==> src/rtl/ttl_univ_shift_sync_pkg.sv <==
// Shared definitions for the 74194-style shift parts: mode encodings and the
// counter-width helper also used by the other shift and counter blocks.
package ttl_univ_shift_sync_pkg;

  typedef enum logic [1:0] {
    MODE_HOLD = 2'b00,
    MODE_SHR  = 2'b01,
    MODE_SHL  = 2'b10,
    MODE_LOAD = 2'b11
  } shift_mode_e;

  // Bits needed to count 0..width inclusive.
  function automatic int cnt_width(input int width);
    return $clog2(width + 1);
  endfunction

endpackage

==> src/rtl/ttl_univ_shift_sync_if.sv <==
// Data/control bundle for ttl_univ_shift_sync. Done exists only when
// TTL_SHIFT_DONE_EN is defined.
interface ttl_univ_shift_sync_if #(
  parameter int WIDTH = 8
);
  logic [1:0]       S;
  logic             DSR;
  logic             DSL;
  logic [WIDTH-1:0] D;
  logic [WIDTH-1:0] Q;
`ifdef TTL_SHIFT_DONE_EN
  logic             Done;

  modport master (output S, DSR, DSL, D, input Q, Done);
  modport slave  (input S, DSR, DSL, D, output Q, Done);
`else
  modport master (output S, DSR, DSL, D, input Q);
  modport slave  (input S, DSR, DSL, D, output Q);
`endif
endinterface

==> src/rtl/ttl_univ_shift_cell.sv <==
// One bit of the universal shift register: 4:1 mode mux feeding a flop.
// Any unrecognised mode (including X in simulation) holds the bit.
module ttl_univ_shift_cell
  import ttl_univ_shift_sync_pkg::*;
(
  input  logic       clk,
  input  logic [1:0] mode,
  input  logic       shr_in,
  input  logic       shl_in,
  input  logic       load_in,
  output logic       q
);

  always_ff @(posedge clk) begin
    case (mode)
      MODE_SHR:  q <= shr_in;
      MODE_SHL:  q <= shl_in;
      MODE_LOAD: q <= load_in;
      default:   q <= q;
    endcase
  end

endmodule

==> src/rtl/ttl_univ_shift_sync.sv <==
// 74194-style universal shift register with synchronous active-high Clear.
// Optional shift counter and Done flag under macro TTL_SHIFT_DONE_EN.
module ttl_univ_shift_sync
  import ttl_univ_shift_sync_pkg::*;
#(
  parameter int WIDTH      = 8,
  parameter int DELAY_RISE = 0,
  parameter int DELAY_FALL = 0
) (
  input  logic                  Clk,
  input  logic                  Clear,
  ttl_univ_shift_sync_if.slave  bus
);

  // Output delays describe the part for behavioural models only; the
  // synthesizable register has none, so only sanity-check the values here.
  if (WIDTH < 2) begin : g_bad_width
    $error("ttl_univ_shift_sync: WIDTH must be at least 2");
  end
  if (DELAY_RISE < 0 || DELAY_FALL < 0) begin : g_bad_delay
    $error("ttl_univ_shift_sync: delays must be non-negative");
  end

  logic [1:0]       mode_eff;
  logic [WIDTH-1:0] load_eff;
  logic [WIDTH-1:0] q_int;

  // Clear is folded into a load of zero so each cell stays a plain 4:1 mux.
  assign mode_eff = Clear ? MODE_LOAD : bus.S;
  assign load_eff = Clear ? '0 : bus.D;

  for (genvar i = 0; i < WIDTH; i++) begin : g_cell
    logic shr_in;
    logic shl_in;

    if (i == 0) begin : g_lsb
      assign shr_in = bus.DSR;
    end else begin : g_shr
      assign shr_in = q_int[i-1];
    end

    if (i == WIDTH - 1) begin : g_msb
      assign shl_in = bus.DSL;
    end else begin : g_shl
      assign shl_in = q_int[i+1];
    end

    ttl_univ_shift_cell u_cell (
      .clk     (Clk),
      .mode    (mode_eff),
      .shr_in  (shr_in),
      .shl_in  (shl_in),
      .load_in (load_eff[i]),
      .q       (q_int[i])
    );
  end

  assign bus.Q = q_int;

`ifdef TTL_SHIFT_DONE_EN
  localparam int CW = cnt_width(WIDTH);

  logic [CW-1:0] cnt;
  logic [CW-1:0] cnt_nxt;
  logic          done_q;

  always_comb begin
    cnt_nxt = cnt;
    if (Clear) begin
      cnt_nxt = '0;
    end else begin
      case (bus.S)
        MODE_LOAD: cnt_nxt = '0;
        MODE_SHR,
        MODE_SHL: begin
          if (cnt != CW'(WIDTH)) cnt_nxt = cnt + CW'(1);
        end
        default: cnt_nxt = cnt;
      endcase
    end
  end

  // Done is registered from the next count so it rises with the WIDTH-th shift.
  always_ff @(posedge Clk) begin
    cnt    <= cnt_nxt;
    done_q <= (cnt_nxt == CW'(WIDTH));
  end

  assign bus.Done = done_q;
`endif

endmodule

==> src/flat_wrapper.sv <==
// flat-port wrapper written by rule: the top's interface ports become plain ports
module ttl_univ_shift_sync_flat import ttl_univ_shift_sync_pkg::*;
#(
  parameter int WIDTH      = 8,
  parameter int DELAY_RISE = 0,
  parameter int DELAY_FALL = 0
)
  (Clk, Clear, bus_S, bus_DSR, bus_DSL, bus_D, bus_Q);
  ttl_univ_shift_sync_if #(.WIDTH(WIDTH)) bus_i ();
  input  logic Clk;
  input  logic Clear;
  input wire logic [$bits(bus_i.S)-1:0] bus_S;
  input wire logic [$bits(bus_i.DSR)-1:0] bus_DSR;
  input wire logic [$bits(bus_i.DSL)-1:0] bus_DSL;
  input wire logic [$bits(bus_i.D)-1:0] bus_D;
  output wire logic [$bits(bus_i.Q)-1:0] bus_Q;
  assign bus_i.S = bus_S;
  assign bus_i.DSR = bus_DSR;
  assign bus_i.DSL = bus_DSL;
  assign bus_i.D = bus_D;
  assign bus_Q = bus_i.Q;
  ttl_univ_shift_sync #(.WIDTH(WIDTH), .DELAY_RISE(DELAY_RISE), .DELAY_FALL(DELAY_FALL)) u_core (.Clk(Clk), .Clear(Clear), .bus(bus_i));
endmodule
==> config.mk <==
export PLATFORM = ihp-sg13g2
export DESIGN_NAME = ttl_univ_shift_sync_flat
export DESIGN_NICKNAME = d
export VERILOG_FILES = /design/src/rtl/ttl_univ_shift_sync_pkg.sv /design/src/rtl/ttl_univ_shift_sync_if.sv /design/src/rtl/ttl_univ_shift_cell.sv /design/src/rtl/ttl_univ_shift_sync.sv /design/src/flat_wrapper.sv
export SDC_FILE = /design/constraint.sdc
export NUM_CORES = 1
export LEC_CHECK = 0
export BUFFER_PORTS_ARGS = -buffer_cell sg13g2_buf_2
export CORE_AREA = 25 25 88 91
export DETAILED_ROUTE_END_ITERATION = 16
export DIE_AREA = 0 0 113 116
export PLACE_DENSITY = 0.46
export SLEW_MARGIN = 20
export SYNTH_ARGS = -nofsm -noshare
export SYNTH_HDL_FRONTEND = slang
export SYNTH_SLANG_ARGS = --single-unit
==> constraint.sdc <==
create_clock -name Clk -period 0.8 [get_ports Clk]
set_clock_uncertainty 0.1 [all_clocks]
set_input_delay 0.16 -clock Clk [delete_from_list [all_inputs] [get_ports Clk]]
set_output_delay 0.16 -clock Clk [all_outputs]
set_load 0.01 [all_outputs]
Yosys cells after proc, flatten, opt, wreduce, memory -nomap -nowiden
Cells that the tools add are included.
{"block": "word_totals", "elab_cells": 22, "mem_bits_ro": 0, "latch_bits": 0, "mem_bits_rw": 0, "ff_bits": 8, "memories": 0}
{"block": "op_classes", "mul": 0, "bitwise": 0, "reduce_logical": 1, "muxes": 10, "shift": 0, "n_div": 0, "n_addsub": 0, "n_eq_ne": 3, "order_cmp": 0}
{"op": "$pmux W1 S3", "count": 8}
{"op": "$mux W8", "count": 1}
{"op": "$eq A2 B2 Y1 const B", "count": 2}
{"op": "$reduce_bool A3 Y1", "count": 1}
{"op": "$eq A2 B1 Y1 const B", "count": 1}
{"op": "$mux W2", "count": 1}

Logic depth before layout (Yosys ltp)
Gate-level depths: netlist of the first run.
{"block": "depth", "word_depth": 3, "ltp_mapped": 3}

By module
A second synthesis of the first run with hierarchy kept.
{"block": "unflattened", "hier_cells": 43, "hier_area_um2": 927.2}
{"mod": "ttl_univ_shift_cell", "instances": 8, "cells_each": 3, "seq_area_each_um2": 49.0, "area_per_inst_um2": 94.3}
{"mod": "ttl_univ_shift_sync", "instances": 1, "cells_each": 19, "seq_area_each_um2": 0.0, "area_per_inst_um2": 172.4}

Worst setup path after synthesis of the first run
No wires, ideal clock.
{"block": "synth_timing", "path_kind": "input to register", "startpoint": "input bus_S[0]", "endpoint": "register u_core.g_cell[1].u_cell.q", "slack_ps": 83, "setup_time_ps": 118, "arrival_time_ps": 499, "cell_stages": 3, "cell_sequence": "buf_8 > mux4_1 > nor2b_1"}
{"block": "synth_via", "elab_chain_cells": 3, "elab_cells_between_ends": 6, "classes_between": "eq/ne (3); mux (2); reduce/logical (1)"}
{"item": "from (decl)", "line_no": "flat_wrapper.sv:12", "text": "input wire logic [$bits(bus_i.S)-1:0] bus_S;"}
{"item": "$mux W2 (*)", "line_no": "ttl_univ_shift_sync.sv:29", "text": "assign mode_eff = Clear ? MODE_LOAD : bus.S;"}
{"item": "$eq A2 B2 Y1 / $eq A2 B1 Y1 (equally long branches)", "line_no": "ttl_univ_shift_cell.sv:15", "text": "case (mode)"}
{"item": "$pmux W1 S3 / $reduce_bool A3 Y1 (equally long branches)"}
{"item": "to (signal assigned)", "line_no": "ttl_univ_shift_cell.sv:16", "text": "MODE_SHR: q <= shr_in;"}
{"item": "to (signal assigned)", "line_no": "ttl_univ_shift_cell.sv:17", "text": "MODE_SHL: q <= shl_in;"}
{"item": "to (signal assigned)", "line_no": "ttl_univ_shift_cell.sv:18", "text": "MODE_LOAD: q <= load_in;"}
{"item": "to (decl)", "line_no": "ttl_univ_shift_cell.sv:11", "text": "output logic q"}
Every way passes the cells marked *; elsewhere a longest branch is shown, timed or not.
A chain may end at the register's enable or synchronous reset.

Worst setup path after layout of the first run
{"block": "layout_timing", "startpoint": "register u_core.g_cell[6].u_cell.q", "endpoint": "output bus_Q[6]"}
{"item": "from (decl)", "line_no": "ttl_univ_shift_cell.sv:11"}
{"item": "from (signal assigned)", "line_no": "ttl_univ_shift_cell.sv:16"}
{"item": "from (signal assigned)", "line_no": "ttl_univ_shift_cell.sv:17"}
{"item": "from (signal assigned)", "line_no": "ttl_univ_shift_cell.sv:18"}
{"item": "to (decl)", "line_no": "flat_wrapper.sv:16", "text": "output wire logic [$bits(bus_i.Q)-1:0] bus_Q;"}
No word-level cell between the ends.

==> impl_results.md, run 1 <==
- Status: completed
- Max-Cap Viols: 0
- Die X: 113 microns
- Fin. max-slew vios: 0
- Slowest cell on the critical path: dfrbpq_1
- Leakage: 185.4 nW
- Insertion delay to the later sink of the worst-skew pair: 0.15 ns
- Total GRT Usage: 0.02184
- Most common cell after layout, fill and taps aside: buf_2
- Grt ovf: 0
- DP Worst Slack: -0.1028 ns
- Synth area leaders: dfrbpq_1 (43%), mux4_1 (34%), nor2b_1 (8.0%)
- Total CTS buffers: 3
- GPL Wtd Cong: 0.4896
- NumNets Final: 75
- Sequential standard cell area: 391.9 sq um
- Number of global-route vias before repair: 358
- DRC: 0
- Clock slew at reported path FFs: 0.05 ns
- Initial antenna violation count: 0
- Site Rows: 17
- DR WL/cell: 31.36 microns
- CP max FO: 4
- DR vias/cell: 4.915
- Via count: 290
- Area of the multi-input gates: 377.4 sq um
- CTS root buffer: buf_2
- Synthesized instance count: 35
- Port bufs: 21
- HP Class: primary input to flip-flop
- Worst r2r src: u_core.g_cell[5].u_cell.q
- # diodes: 0
- Final Instance Area: 1083 sq um
- Share of cells above drive strength 1: 0.4237
- Cell variety after synth: 7
- Sequential fraction of the synthesis area: 0.4337
- Largest regs: u_core.g_cell.u_cell.q: 8 flops
- Synthesized flop and latch total: 8
- Die Y: 116 microns
- YS warnings: 1
- HPWL Detailed: 1595 microns
- WL final: 1850 microns
- Largest delay share family, worst path: flip-flops
- Final hold violation count: 0
- DRT antenna net count: 0
- Post-synth top area cell: dfrbpq_1
- Fillers: 289
- Top reg by flops: u_core.g_cell.u_cell.q
- Setup bufs post-CTS: 0
- Pre-antenna DRT Iters: 2
- Max-fanout violation count: 0
- Top Ports: 22
- Number of flip-flops under the largest register name: 8
- Min-Delay Startpoint: Clear
- CORE AREA: 4010 sq um
- Die area: 13,110 sq um
- Most frequent cells in the layout: buf_2 (24), mux4_1 (8), nor2b_1 (8), dfrbpq_1 (8), tiehi (8)
- Post-CTS resize count: 0
- Clock sink count: 8
- Fmax: 1353 MHz
- Data arrival, critical path: 0.48 ns
- Longest Clk Path Bufs: 2
- Req. time, crit path: 0.54 ns
- Critical path class: flip-flop to primary output
- Worst setup EP type: primary output
- Final setup viols: 0
- Global-route wire length before repair: 2772 microns
- Initial Utilization: 0.2253
- Worst-margin pin slew: 0.1760 ns
- Final setup TNS: 0 ns
- RSZ-0062 raised after global routing: no
- Final WS setup: 0.06105 ns
- Top-area cell type share of the netlist area: 0.4337
- Synthesized area: 903.6 sq um
- Rel. slew slack: 0.9298
- CP Cell Sequence: buf_2
- Fin crit share: 0.9237
- CTS H-Tree Depth: 1
- Initial drt markers: 15
- CP bufs+invs: 1
- Cell Area, Placed: 1056 sq um
- P&R area growth vs syn: 19.88%
- Peak VDD IR: 3.258 mV
- Hold buffers post-CTS: 0
- Power, Total: 0.8788 mW
- Avg Inst Size Synth: 25.82 sq um
- Min Tclk post-route: 0.7389 ns
- Largest net degree at the start of global routing: 9
- Crit path from: u_core.g_cell[6].u_cell.q
- Pwr dens: 811.3 nW/um^2
- Tap Cells: 0
- Startpoint Class: flip-flop
- CP max stage delay: 0.22 ns
- CTS tree: built
## cell families after synthesis
logic type	synth area share
other	0.008032
flip-flops	0.4337
multiplexers	0.3373
AND/OR/NAND/NOR	0.08032
buffers and inverters	0.1406
## Yosys cell counts
library cell	n
buf_8	1
nor2b_1	8
mux4_1	8
tiehi	1
buf_16	1
buf_1	8
dfrbpq_1	8
## per-layer routing
| layer | GRT usage | vias to the layer above | wire, microns |
|---|---|---|---|
| Metal5 | 0 | - | 0 |
| Metal3 | 0.03807 | 0 | 840 |
| Metal4 | 0 | 0 | 0 |
| Metal2 | 0.05028 | 116 | 1009 |
| Metal1 | - | 174 | - |
## power by group
part / switching (mW) / total [mW] / internal (mW)
registers: 0.0136 / 0.581 / 0.568
clock network: 0.0856 / 0.160 / 0.0741
logic: 0.0427 / 0.138 / 0.0949
total: 0.142 / 0.879 / 0.737
## final cells by class
class	instances	share of cell area
sequential	8	0.3618
multi-input combinational	16	0.3484
timing repair buffer	24	0.2111
tie	8	0.05360
clock buffer	3	0.02513
## through the flow
| step | hold WS, ns | util | std cells |
|---|---|---|---|
| after CTS | 0.07760 | 0.2701 | 59 |
| after detailed placement | 0.2477 | 0.2633 | 56 |
| after global placement | 0.2505 | 0.2633 | 56 |
| after floorplan | 0.1128 | - | 42 |
| after global routing | 0.09066 | 0.2701 | 59 |
| final | 0.07804 | 0.2701 | 59 |
## final timing paths
check	end	slack, ns	depth (start not counted)
max reg2reg	u_core.g_cell[6].u_cell.q	0.09	2
max	bus_Q[6]	0.06	1
min	u_core.g_cell[4].u_cell.q	0.08	2
min reg2reg	u_core.g_cell[7].u_cell.q	0.38	2
Power figures use the tool's default switching activity.
==> inputs of run 2 (changes only) <==
--- a/config.mk
+++ b/config.mk
@@ -13,4 +13,5 @@
 export SLEW_MARGIN = 20
 export SYNTH_ARGS = -nofsm -noshare
 export SYNTH_HDL_FRONTEND = slang
+export SYNTH_HIERARCHICAL = 1
 export SYNTH_SLANG_ARGS = --single-unit
==> run 2 against run 1 <==
Setup slack worse by 0.013 ns. Synthesized area is 2.6% higher. Register-to-register slack better by 0.08 ns. Sequential share of layout area is 1.7 points lower. Via count is 8.6% higher. Total power is 8.2% higher. Clock-buffer cell count stayed put. Wire length is 0.54% higher. Design area is 5.5% higher. Utilization is 1.5 points higher. Final cell count is 3.4% higher.
==> impl_results.md, run 2 <==
- DR WL/cell: 30.49 microns (was 31.36 microns)
- Fin crit share: 0.9402 (was 0.9237)
- CTS tree: built (unchanged)
- Avg Inst Size Synth: 21.56 sq um (was 25.82 sq um)
- Top reg by flops: u_core/g_cell.u_cell/q (was u_core.g_cell.u_cell.q)
- WL final: 1860 microns (was 1850 microns)
- Largest delay share family, worst path: flip-flops (unchanged)
- Grt ovf: 0 (unchanged)
- Internal power: 0.7848 mW (was 0.7367 mW)
- Synthesized area: 927.2 sq um (was 903.6 sq um)
- Max-fanout violation count: 0 (unchanged)
- GPL Wtd Cong: 0.4962 (was 0.4896)
- Final hold violation count: 0 (unchanged)
- Number of flip-flops under the largest register name: 8 (unchanged)
- Critical path class: flip-flop to primary output (unchanged)
- CP bufs+invs: 1 (unchanged)
- DRC: 0 (unchanged)
- Pre-antenna DRT Iters: 2 (unchanged)
- Max-Cap Viols: 0 (unchanged)
- HP Class: primary input to flip-flop (unchanged)
- Site Rows: 17 (unchanged)
- Rel. slew slack: 0.9364 (was 0.9298)
- Min-Delay Startpoint: bus_DSL (was Clear)
- Tap Cells: 0 (unchanged)
- Largest family of logic cells by synthesized area: multiplexers (unchanged)
- CTS H-Tree Depth: 1 (unchanged)
- Via count: 315 (was 290)
- Total GRT Usage: 0.02121 (was 0.02184)
- Most frequent cells in the layout: buf_2 (24), nor2b_1 (8), mux4_1 (8), tiehi (8), dfrbpq_1 (7) (was buf_2 (24), mux4_1 (8), nor2b_1 (8), dfrbpq_1 (8), tiehi (8))
- Initial antenna violation count: 0 (unchanged)
- Fin. max-slew vios: 0 (unchanged)
- Data arrival, critical path: 0.49 ns (was 0.48 ns)
- # diodes: 0 (unchanged)
- Synth area leaders: dfrbpq_1 (42%), mux4_1 (33%), nor2b_1 (7.8%) (was dfrbpq_1 (43%), mux4_1 (34%), nor2b_1 (8.0%))
- Top Ports: 22 (unchanged)
- Cell Area, Placed: 1114 sq um (was 1056 sq um)
- P&R area growth vs syn: 23.29% (was 19.88%)
- Final Instance Area: 1143 sq um (was 1083 sq um)
- Reg-to-reg slack, setup: 0.17 ns (was 0.09 ns)
- Most common cell after layout, fill and taps aside: buf_2 (unchanged)
- Hold depth: 2 (unchanged)
- Clock Power Share: 0.162 (was 0.182)
- Post-synthesis simple-gate area fraction: 0.09785 (was 0.08032)
- Port bufs: 21 (unchanged)
- Status: completed (unchanged)
- CORE AREA: 4010 sq um (unchanged)
- Setup bufs post-CTS: 0 (unchanged)
- Worst setup EP type: primary output (unchanged)
- Initial Utilization: 0.2312 (was 0.2253)
- Global-route wire length before repair: 2700 microns (was 2772 microns)
- DRT antenna net count: 0 (unchanged)
- Most instantiated cells after synthesis: buf_1 (8), dfrbpq_1 (8), mux4_1 (8), nor2b_1 (8), tiehi (8) (was buf_1 (8), dfrbpq_1 (8), mux4_1 (8), nor2b_1 (8))
- CP max stage delay: 0.23 ns (was 0.22 ns)
- CP max FO: 4 (unchanged)
- Startpoint Class: flip-flop (unchanged)
- Switching share of power: 0.1743 (was 0.1616)
- Longest Clk Path Bufs: 2 (unchanged)
- Insertion delay to the later sink of the worst-skew pair: 0.15 ns (about the same)
- YS warnings: 12 (was 1)
- Initial drt markers: 9 (was 15)
- HPWL Detailed: 1567 microns (was 1595 microns)
- Peak VDD IR: 2.705 mV (was 3.258 mV)
- Clock slew at reported path FFs: 0.05 ns (about the same)
- Total CTS buffers: 3 (unchanged)
- Final WS setup: 0.04784 ns (was 0.06105 ns)
- Post-synthesis xor/xnor area fraction: 0 (unchanged)
- Largest net degree at the start of global routing: 9 (unchanged)
- DP Worst Slack: -0.08920 ns (was -0.1028 ns)
- Worst-margin pin slew: 0.1594 ns (was 0.1760 ns)
- Fmax: 1330 MHz (was 1353 MHz)
- NumNets Final: 77 (was 75)
- CTS root buffer: buf_2 (unchanged)
- Flop pwr share: 0.657 (was 0.661)
- RSZ-0062 raised after global routing: no (unchanged)
- Leakage: 183.7 nW (was 185.4 nW)
- Synthesized instance count: 43 (was 35)
- Share of cells above drive strength 1: 0.4590 (was 0.4237)
- CP Cell Sequence: buf_2 (unchanged)
- R2R Path End: u_core/g_cell[2].u_cell/q (was u_core.g_cell[6].u_cell.q)
- Cell variety after synth: 7 (unchanged)
- Die X: 113 microns (unchanged)
- Largest regs: u_core/g_cell.u_cell/q: 8 flops (was u_core.g_cell.u_cell.q: 8 flops)
- P_sw: 0.1657 mW (was 0.1420 mW)
- Mux contribution to synthesized area: 0.3288 (was 0.3373)
- Top-area cell type share of the netlist area: 0.4227 (was 0.4337)
- Worst r2r src: u_core/g_cell[1].u_cell/q (was u_core.g_cell[5].u_cell.q)
- Die Y: 116 microns (unchanged)
- Hold Path Sink: u_core/g_cell[7].u_cell/q (was u_core.g_cell[4].u_cell.q)
- Number of global-route vias before repair: 362 (was 358)
- DR vias/cell: 5.164 (was 4.915)
- Sequential fraction of the synthesis area: 0.4227 (was 0.4337)
- Post-synth top area cell: dfrbpq_1 (unchanged)
- Clock sink count: 8 (unchanged)
- Compound-Gate Fraction of Synth Area: 0 (unchanged)
- Die area: 13,110 sq um (unchanged)
- Pwr dens: 831.7 nW/um^2 (was 811.3 nW/um^2)
- Final setup viols: 0 (unchanged)
- Comb power frac: 0.181 (was 0.157)
- Reg2reg path depth: 1 (was 2)
- Main synth FF type: dfrbpq_1 (unchanged)
- Power, Total: 0.9507 mW (was 0.8788 mW)
- Slowest cell on the critical path: dfrbpq_1 (unchanged)
- Min Tclk post-route: 0.7522 ns (was 0.7389 ns)
- Synthesized net count: 57
- Req. time, crit path: 0.54 ns (about the same)
- Synthesized flop and latch total: 8 (unchanged)
## run 2: cell types whose count changed after synthesis
cell,delta
buf_16,-1
or2_1,+2
tiehi,+7
## run 2: power by group through the flow
stage	clock (mW)	combinational, mW	sequential (mW)
after detailed placement	0	0.176	0.631
after CTS	0.165	0.176	0.624
after floorplan	0	0.123	0.618
after global routing	0.184	0.186	0.630
final	0.154	0.172	0.625
after global placement	0	0.175	0.631
## run 2: what timing repair did
action | in CTS | in global routing
endpoints found under the setup margin | 0 | 1
resized for setup | 0 | 1
hold buffers | 0 | 0
## run 2: routing by layer
layer / global-route usage / part of all wire / routed length, microns
Metal5: 0 / 0 / 0
Metal4: 0 / 0.0016 / 3
Metal3: 0.03723 / 0.50 / 928
Metal2: 0.04852 / 0.50 / 929
## run 2: final cells by class
cell class	count	area [sq um]
Fill cell	278	2867
Multi-Input combinational cell	18	397.4
Sequential cell	8	393.7
Timing Repair Buffer	24	266.7
Tie cell	8	58.06
Clock buffer	3	27.22
## run 2: metrics by stage
step | std cells | hold slack (ns) | utilization | TNS, ns
floorplan | 43 | 0.2492 | - | -0.5938
global placement | 58 | 0.2953 | 0.2778 | -0.6238
detailed placement | 58 | 0.2956 | 0.2778 | -0.6586
CTS | 61 | 0.1577 | 0.2846 | 0
global route | 61 | 0.1492 | 0.2851 | 0
finish | 61 | 0.1646 | 0.2851 | 0
## run 2: cells by family (layout without fill, tap and decap cells)
family / count (synthesis) / count (layout)
buf+inv: 9 / 27
flops: 8 / 8
simple gates: 10 / 10
mux: 8 / 8
other cells: 8 / 8
## run 2: worst max-delay path by stage
stage	to	slack (ns)	cells after the start	startpoint
floorplan	u_core/g_cell[0].u_cell/q	-0.07	3	Clear
global placement	u_core/g_cell[1].u_cell/q	-0.09	4	Clear
detailed placement	u_core/g_cell[1].u_cell/q	-0.09	4	Clear
CTS	bus_Q[1]	0.04	1	u_core/g_cell[1].u_cell/q
global route	bus_Q[1]	0.005	1	u_core/g_cell[1].u_cell/q
finish	bus_Q[1]	0.05	1	u_core/g_cell[1].u_cell/q
==> inputs of run 3 (changes only) <==
--- a/config.mk
+++ b/config.mk
@@ -9,7 +9,8 @@
 export CORE_AREA = 25 25 88 91
 export DETAILED_ROUTE_END_ITERATION = 16
 export DIE_AREA = 0 0 113 116
-export PLACE_DENSITY = 0.46
+export GPL_ROUTABILITY_DRIVEN = 0
+export PLACE_DENSITY = 0.45
 export SLEW_MARGIN = 20
 export SYNTH_ARGS = -nofsm -noshare
 export SYNTH_HDL_FRONTEND = slang
==> constraint.sdc (replaced) <==
create_clock -name Clk -period 1 [get_ports Clk]
set_clock_uncertainty 0.1 [all_clocks]
set_input_delay 0.2 -clock Clk [delete_from_list [all_inputs] [get_ports Clk]]
set_output_delay 0.2 -clock Clk [all_outputs]
set_load 0.01 [all_outputs]
==> run 3 against run 2 <==
Wire length decreased by 0.32%. Clock-buffer cell count did not move. Utilization decreased by 1.8 points. Via count shrank 0.95%. Non-clock buffer count is 2 lower. Critical path depth up 2. Sequential power decreased by 20%. Critical path type is now primary input to flip-flop. Critical endpoint is now u_core/g_cell[7].u_cell/q. Largest power group unchanged.
==> impl_results.md, run 3 (synthesis results as in run 2) <==
- Largest regs: u_core/g_cell.u_cell/q: 8 flops (unchanged)
- Placed cell count: 56 (was 58)
- Grt ovf: 0 (unchanged)
- Req. time, crit path: 0.94 ns (was 0.54 ns)
- CORE AREA: 4010 sq um (unchanged)
- Port bufs: 21 (unchanged)
- Status: completed (unchanged)
- Insertion delay to the later sink of the worst-skew pair: 0.15 ns (about the same)
- Worst-margin pin slew: 0.2182 ns (was 0.1594 ns)
- P&R area growth vs syn: 15.66% (was 23.29%)
- Pre-antenna DRT Iters: 2 (unchanged)
- Initial Utilization: 0.2312 (unchanged)
- CTS H-Tree Depth: 1 (unchanged)
- DRC: 0 (unchanged)
- Fin. max-slew vios: 0 (unchanged)
- Most common cell after layout, fill and taps aside: buf_2 (unchanged)
- Clock slew at reported path FFs: 0.05 ns (about the same)
- Total GRT Usage: 0.02098 (was 0.02121)
- HPWL Detailed: 1582 microns (was 1567 microns)
- Fillers: 283 (was 278)
- CTS tree: built (unchanged)
- Sequential standard cell area: 391.9 sq um (was 393.7 sq um)
- Rel. slew slack: 0.9130 (was 0.9364)
- WL Metal4: 0 microns (was 3 microns)
- # diodes: 0 (unchanged)
- Min Tclk post-route: 0.8586 ns
- Leakage: 186.8 nW (was 183.7 nW)
- DR WL/cell: 31.42 microns (was 30.49 microns)
- Number of global-route vias before repair: 383 (was 362)
- Critical path class: primary input to flip-flop (was flip-flop to primary output)
- Fmax: 1165 MHz
- Max-fanout violation count: 0 (unchanged)
- Post-Layout Cell Count: 59 (was 61)
- Metal2 wire length: 886 microns (was 929 microns)
- Final setup viols: 0 (unchanged)
- NumNets Final: 75 (was 77)
- Peak VDD IR: 2.439 mV (was 2.705 mV)
- Fin crit share: 0.8586
- Final hold violation count: 0 (unchanged)
- Max-Cap Viols: 0 (unchanged)
- Via count: 312 (was 315)
- Top reg by flops: u_core/g_cell.u_cell/q (unchanged)
- Startpoint Class: primary input (was flip-flop)
- Data arrival, critical path: 0.80 ns (was 0.49 ns)
- Post-CTS resize count: 0 (unchanged)
- Number of flip-flops under the largest register name: 8 (unchanged)
- Final core occ: 0.2674 (was 0.2851)
- Share of cells above drive strength 1: 0.4237 (was 0.4590)
- Most frequent cells in the layout: buf_2 (24), nor2b_1 (8), mux4_1 (8), dfrbpq_1 (8), tiehi (8) (was buf_2 (24), nor2b_1 (8), mux4_1 (8), tiehi (8), dfrbpq_1 (7))
- Initial antenna violation count: 0 (unchanged)
- Largest net degree at the start of global routing: 9 (unchanged)
- Initial drt markers: 5 (was 9)
- Hold buffers post-CTS: 0 (unchanged)
- Final setup TNS: 0 ns (unchanged)
- Total CTS buffers: 3 (unchanged)
- Die X: 113 microns (unchanged)
- Top Ports: 22 (unchanged)
- Setup bufs post-CTS: 0 (unchanged)
- Global-route wire length before repair: 2757 microns (was 2700 microns)
- CTS root buffer: buf_2 (unchanged)
- Site Rows: 17 (unchanged)
- Power, Total: 0.7524 mW (was 0.9507 mW)
- Clock sink count: 8 (unchanged)
- Die Y: 116 microns (unchanged)
- Cell Area, Placed: 1045 sq um (was 1114 sq um)
- DRT antenna net count: 0 (unchanged)
- Metal3 WL: 967 microns (was 928 microns)
- Final Instance Area: 1072 sq um (was 1143 sq um)
- Longest Clk Path Bufs: 2 (unchanged)
- Die area: 13,110 sq um (unchanged)
- Pwr dens: 701.7 nW/um^2 (was 831.7 nW/um^2)
- Worst setup EP type: flip-flop (was primary output)
- Tap Cells: 0 (unchanged)
- CP max FO: 8 (was 4)
- RSZ-0062 raised after global routing: no (unchanged)
- WL final: 1854 microns (was 1860 microns)
- HP Class: primary input to flip-flop (unchanged)
- DR vias/cell: 5.288 (was 5.164)
- Area of the multi-input gates: 397.4 sq um (unchanged)
-- run 3: cell types whose count changed in the layout (fill, tap and decap cells not counted) --
cell	change
buf_16	-1
buf_8	-1
dfrbpq_1	+1
dfrbpq_2	-1
-- run 3: per-layer routing --
metal   vias up  share of wire  global-route usage
Metal4        0              0                   0
Metal2      133           0.48             0.04395
Metal3        0           0.52             0.04003
Metal5        -              0                   0
Metal1      179              -                   -
-- run 3: final timing paths --
| path | start | end | slack [ns] | cells after the start |
|---|---|---|---|---|
| worst min register to register | u_core/g_cell[7].u_cell/q | u_core/g_cell[6].u_cell/q | 0.31 | 1 |
| worst min-delay path | bus_DSL | u_core/g_cell[7].u_cell/q | 0.21 | 2 |
| worst max-delay path | Clear | u_core/g_cell[7].u_cell/q | 0.14 | 3 |
| worst max register to register | u_core/g_cell[6].u_cell/q | u_core/g_cell[7].u_cell/q | 0.37 | 1 |
-- run 3: metrics by stage --
stage / hold WS [ns] / worst slack, ns
final: 0.2135 / 0.1414
after floorplan: 0.2718 / 0.07230
after detailed placement: 0.2949 / -0.02384
after global placement: 0.2923 / -0.01264
after global routing: 0.2015 / 0.1288
after CTS: 0.2038 / 0.1455
-- run 3: power breakdown --
part | internal (mW) | switching (mW)
clock | 0.0594 | 0.0703
sequential | 0.476 | 0.0210
combinational | 0.0811 | 0.0446
total | 0.616 | 0.136
-- run 3: layout make-up --
type,count,area share
tie,8,0.05415
clock buffer,3,0.02538
sequential,8,0.3655
timing repair buffer,22,0.1844
multi-input combinational,18,0.3706
-- run 3: worst max-delay path: stages --
cell    delay [ns]
buf_2         0.09
or2_2         0.23
mux4_1        0.28
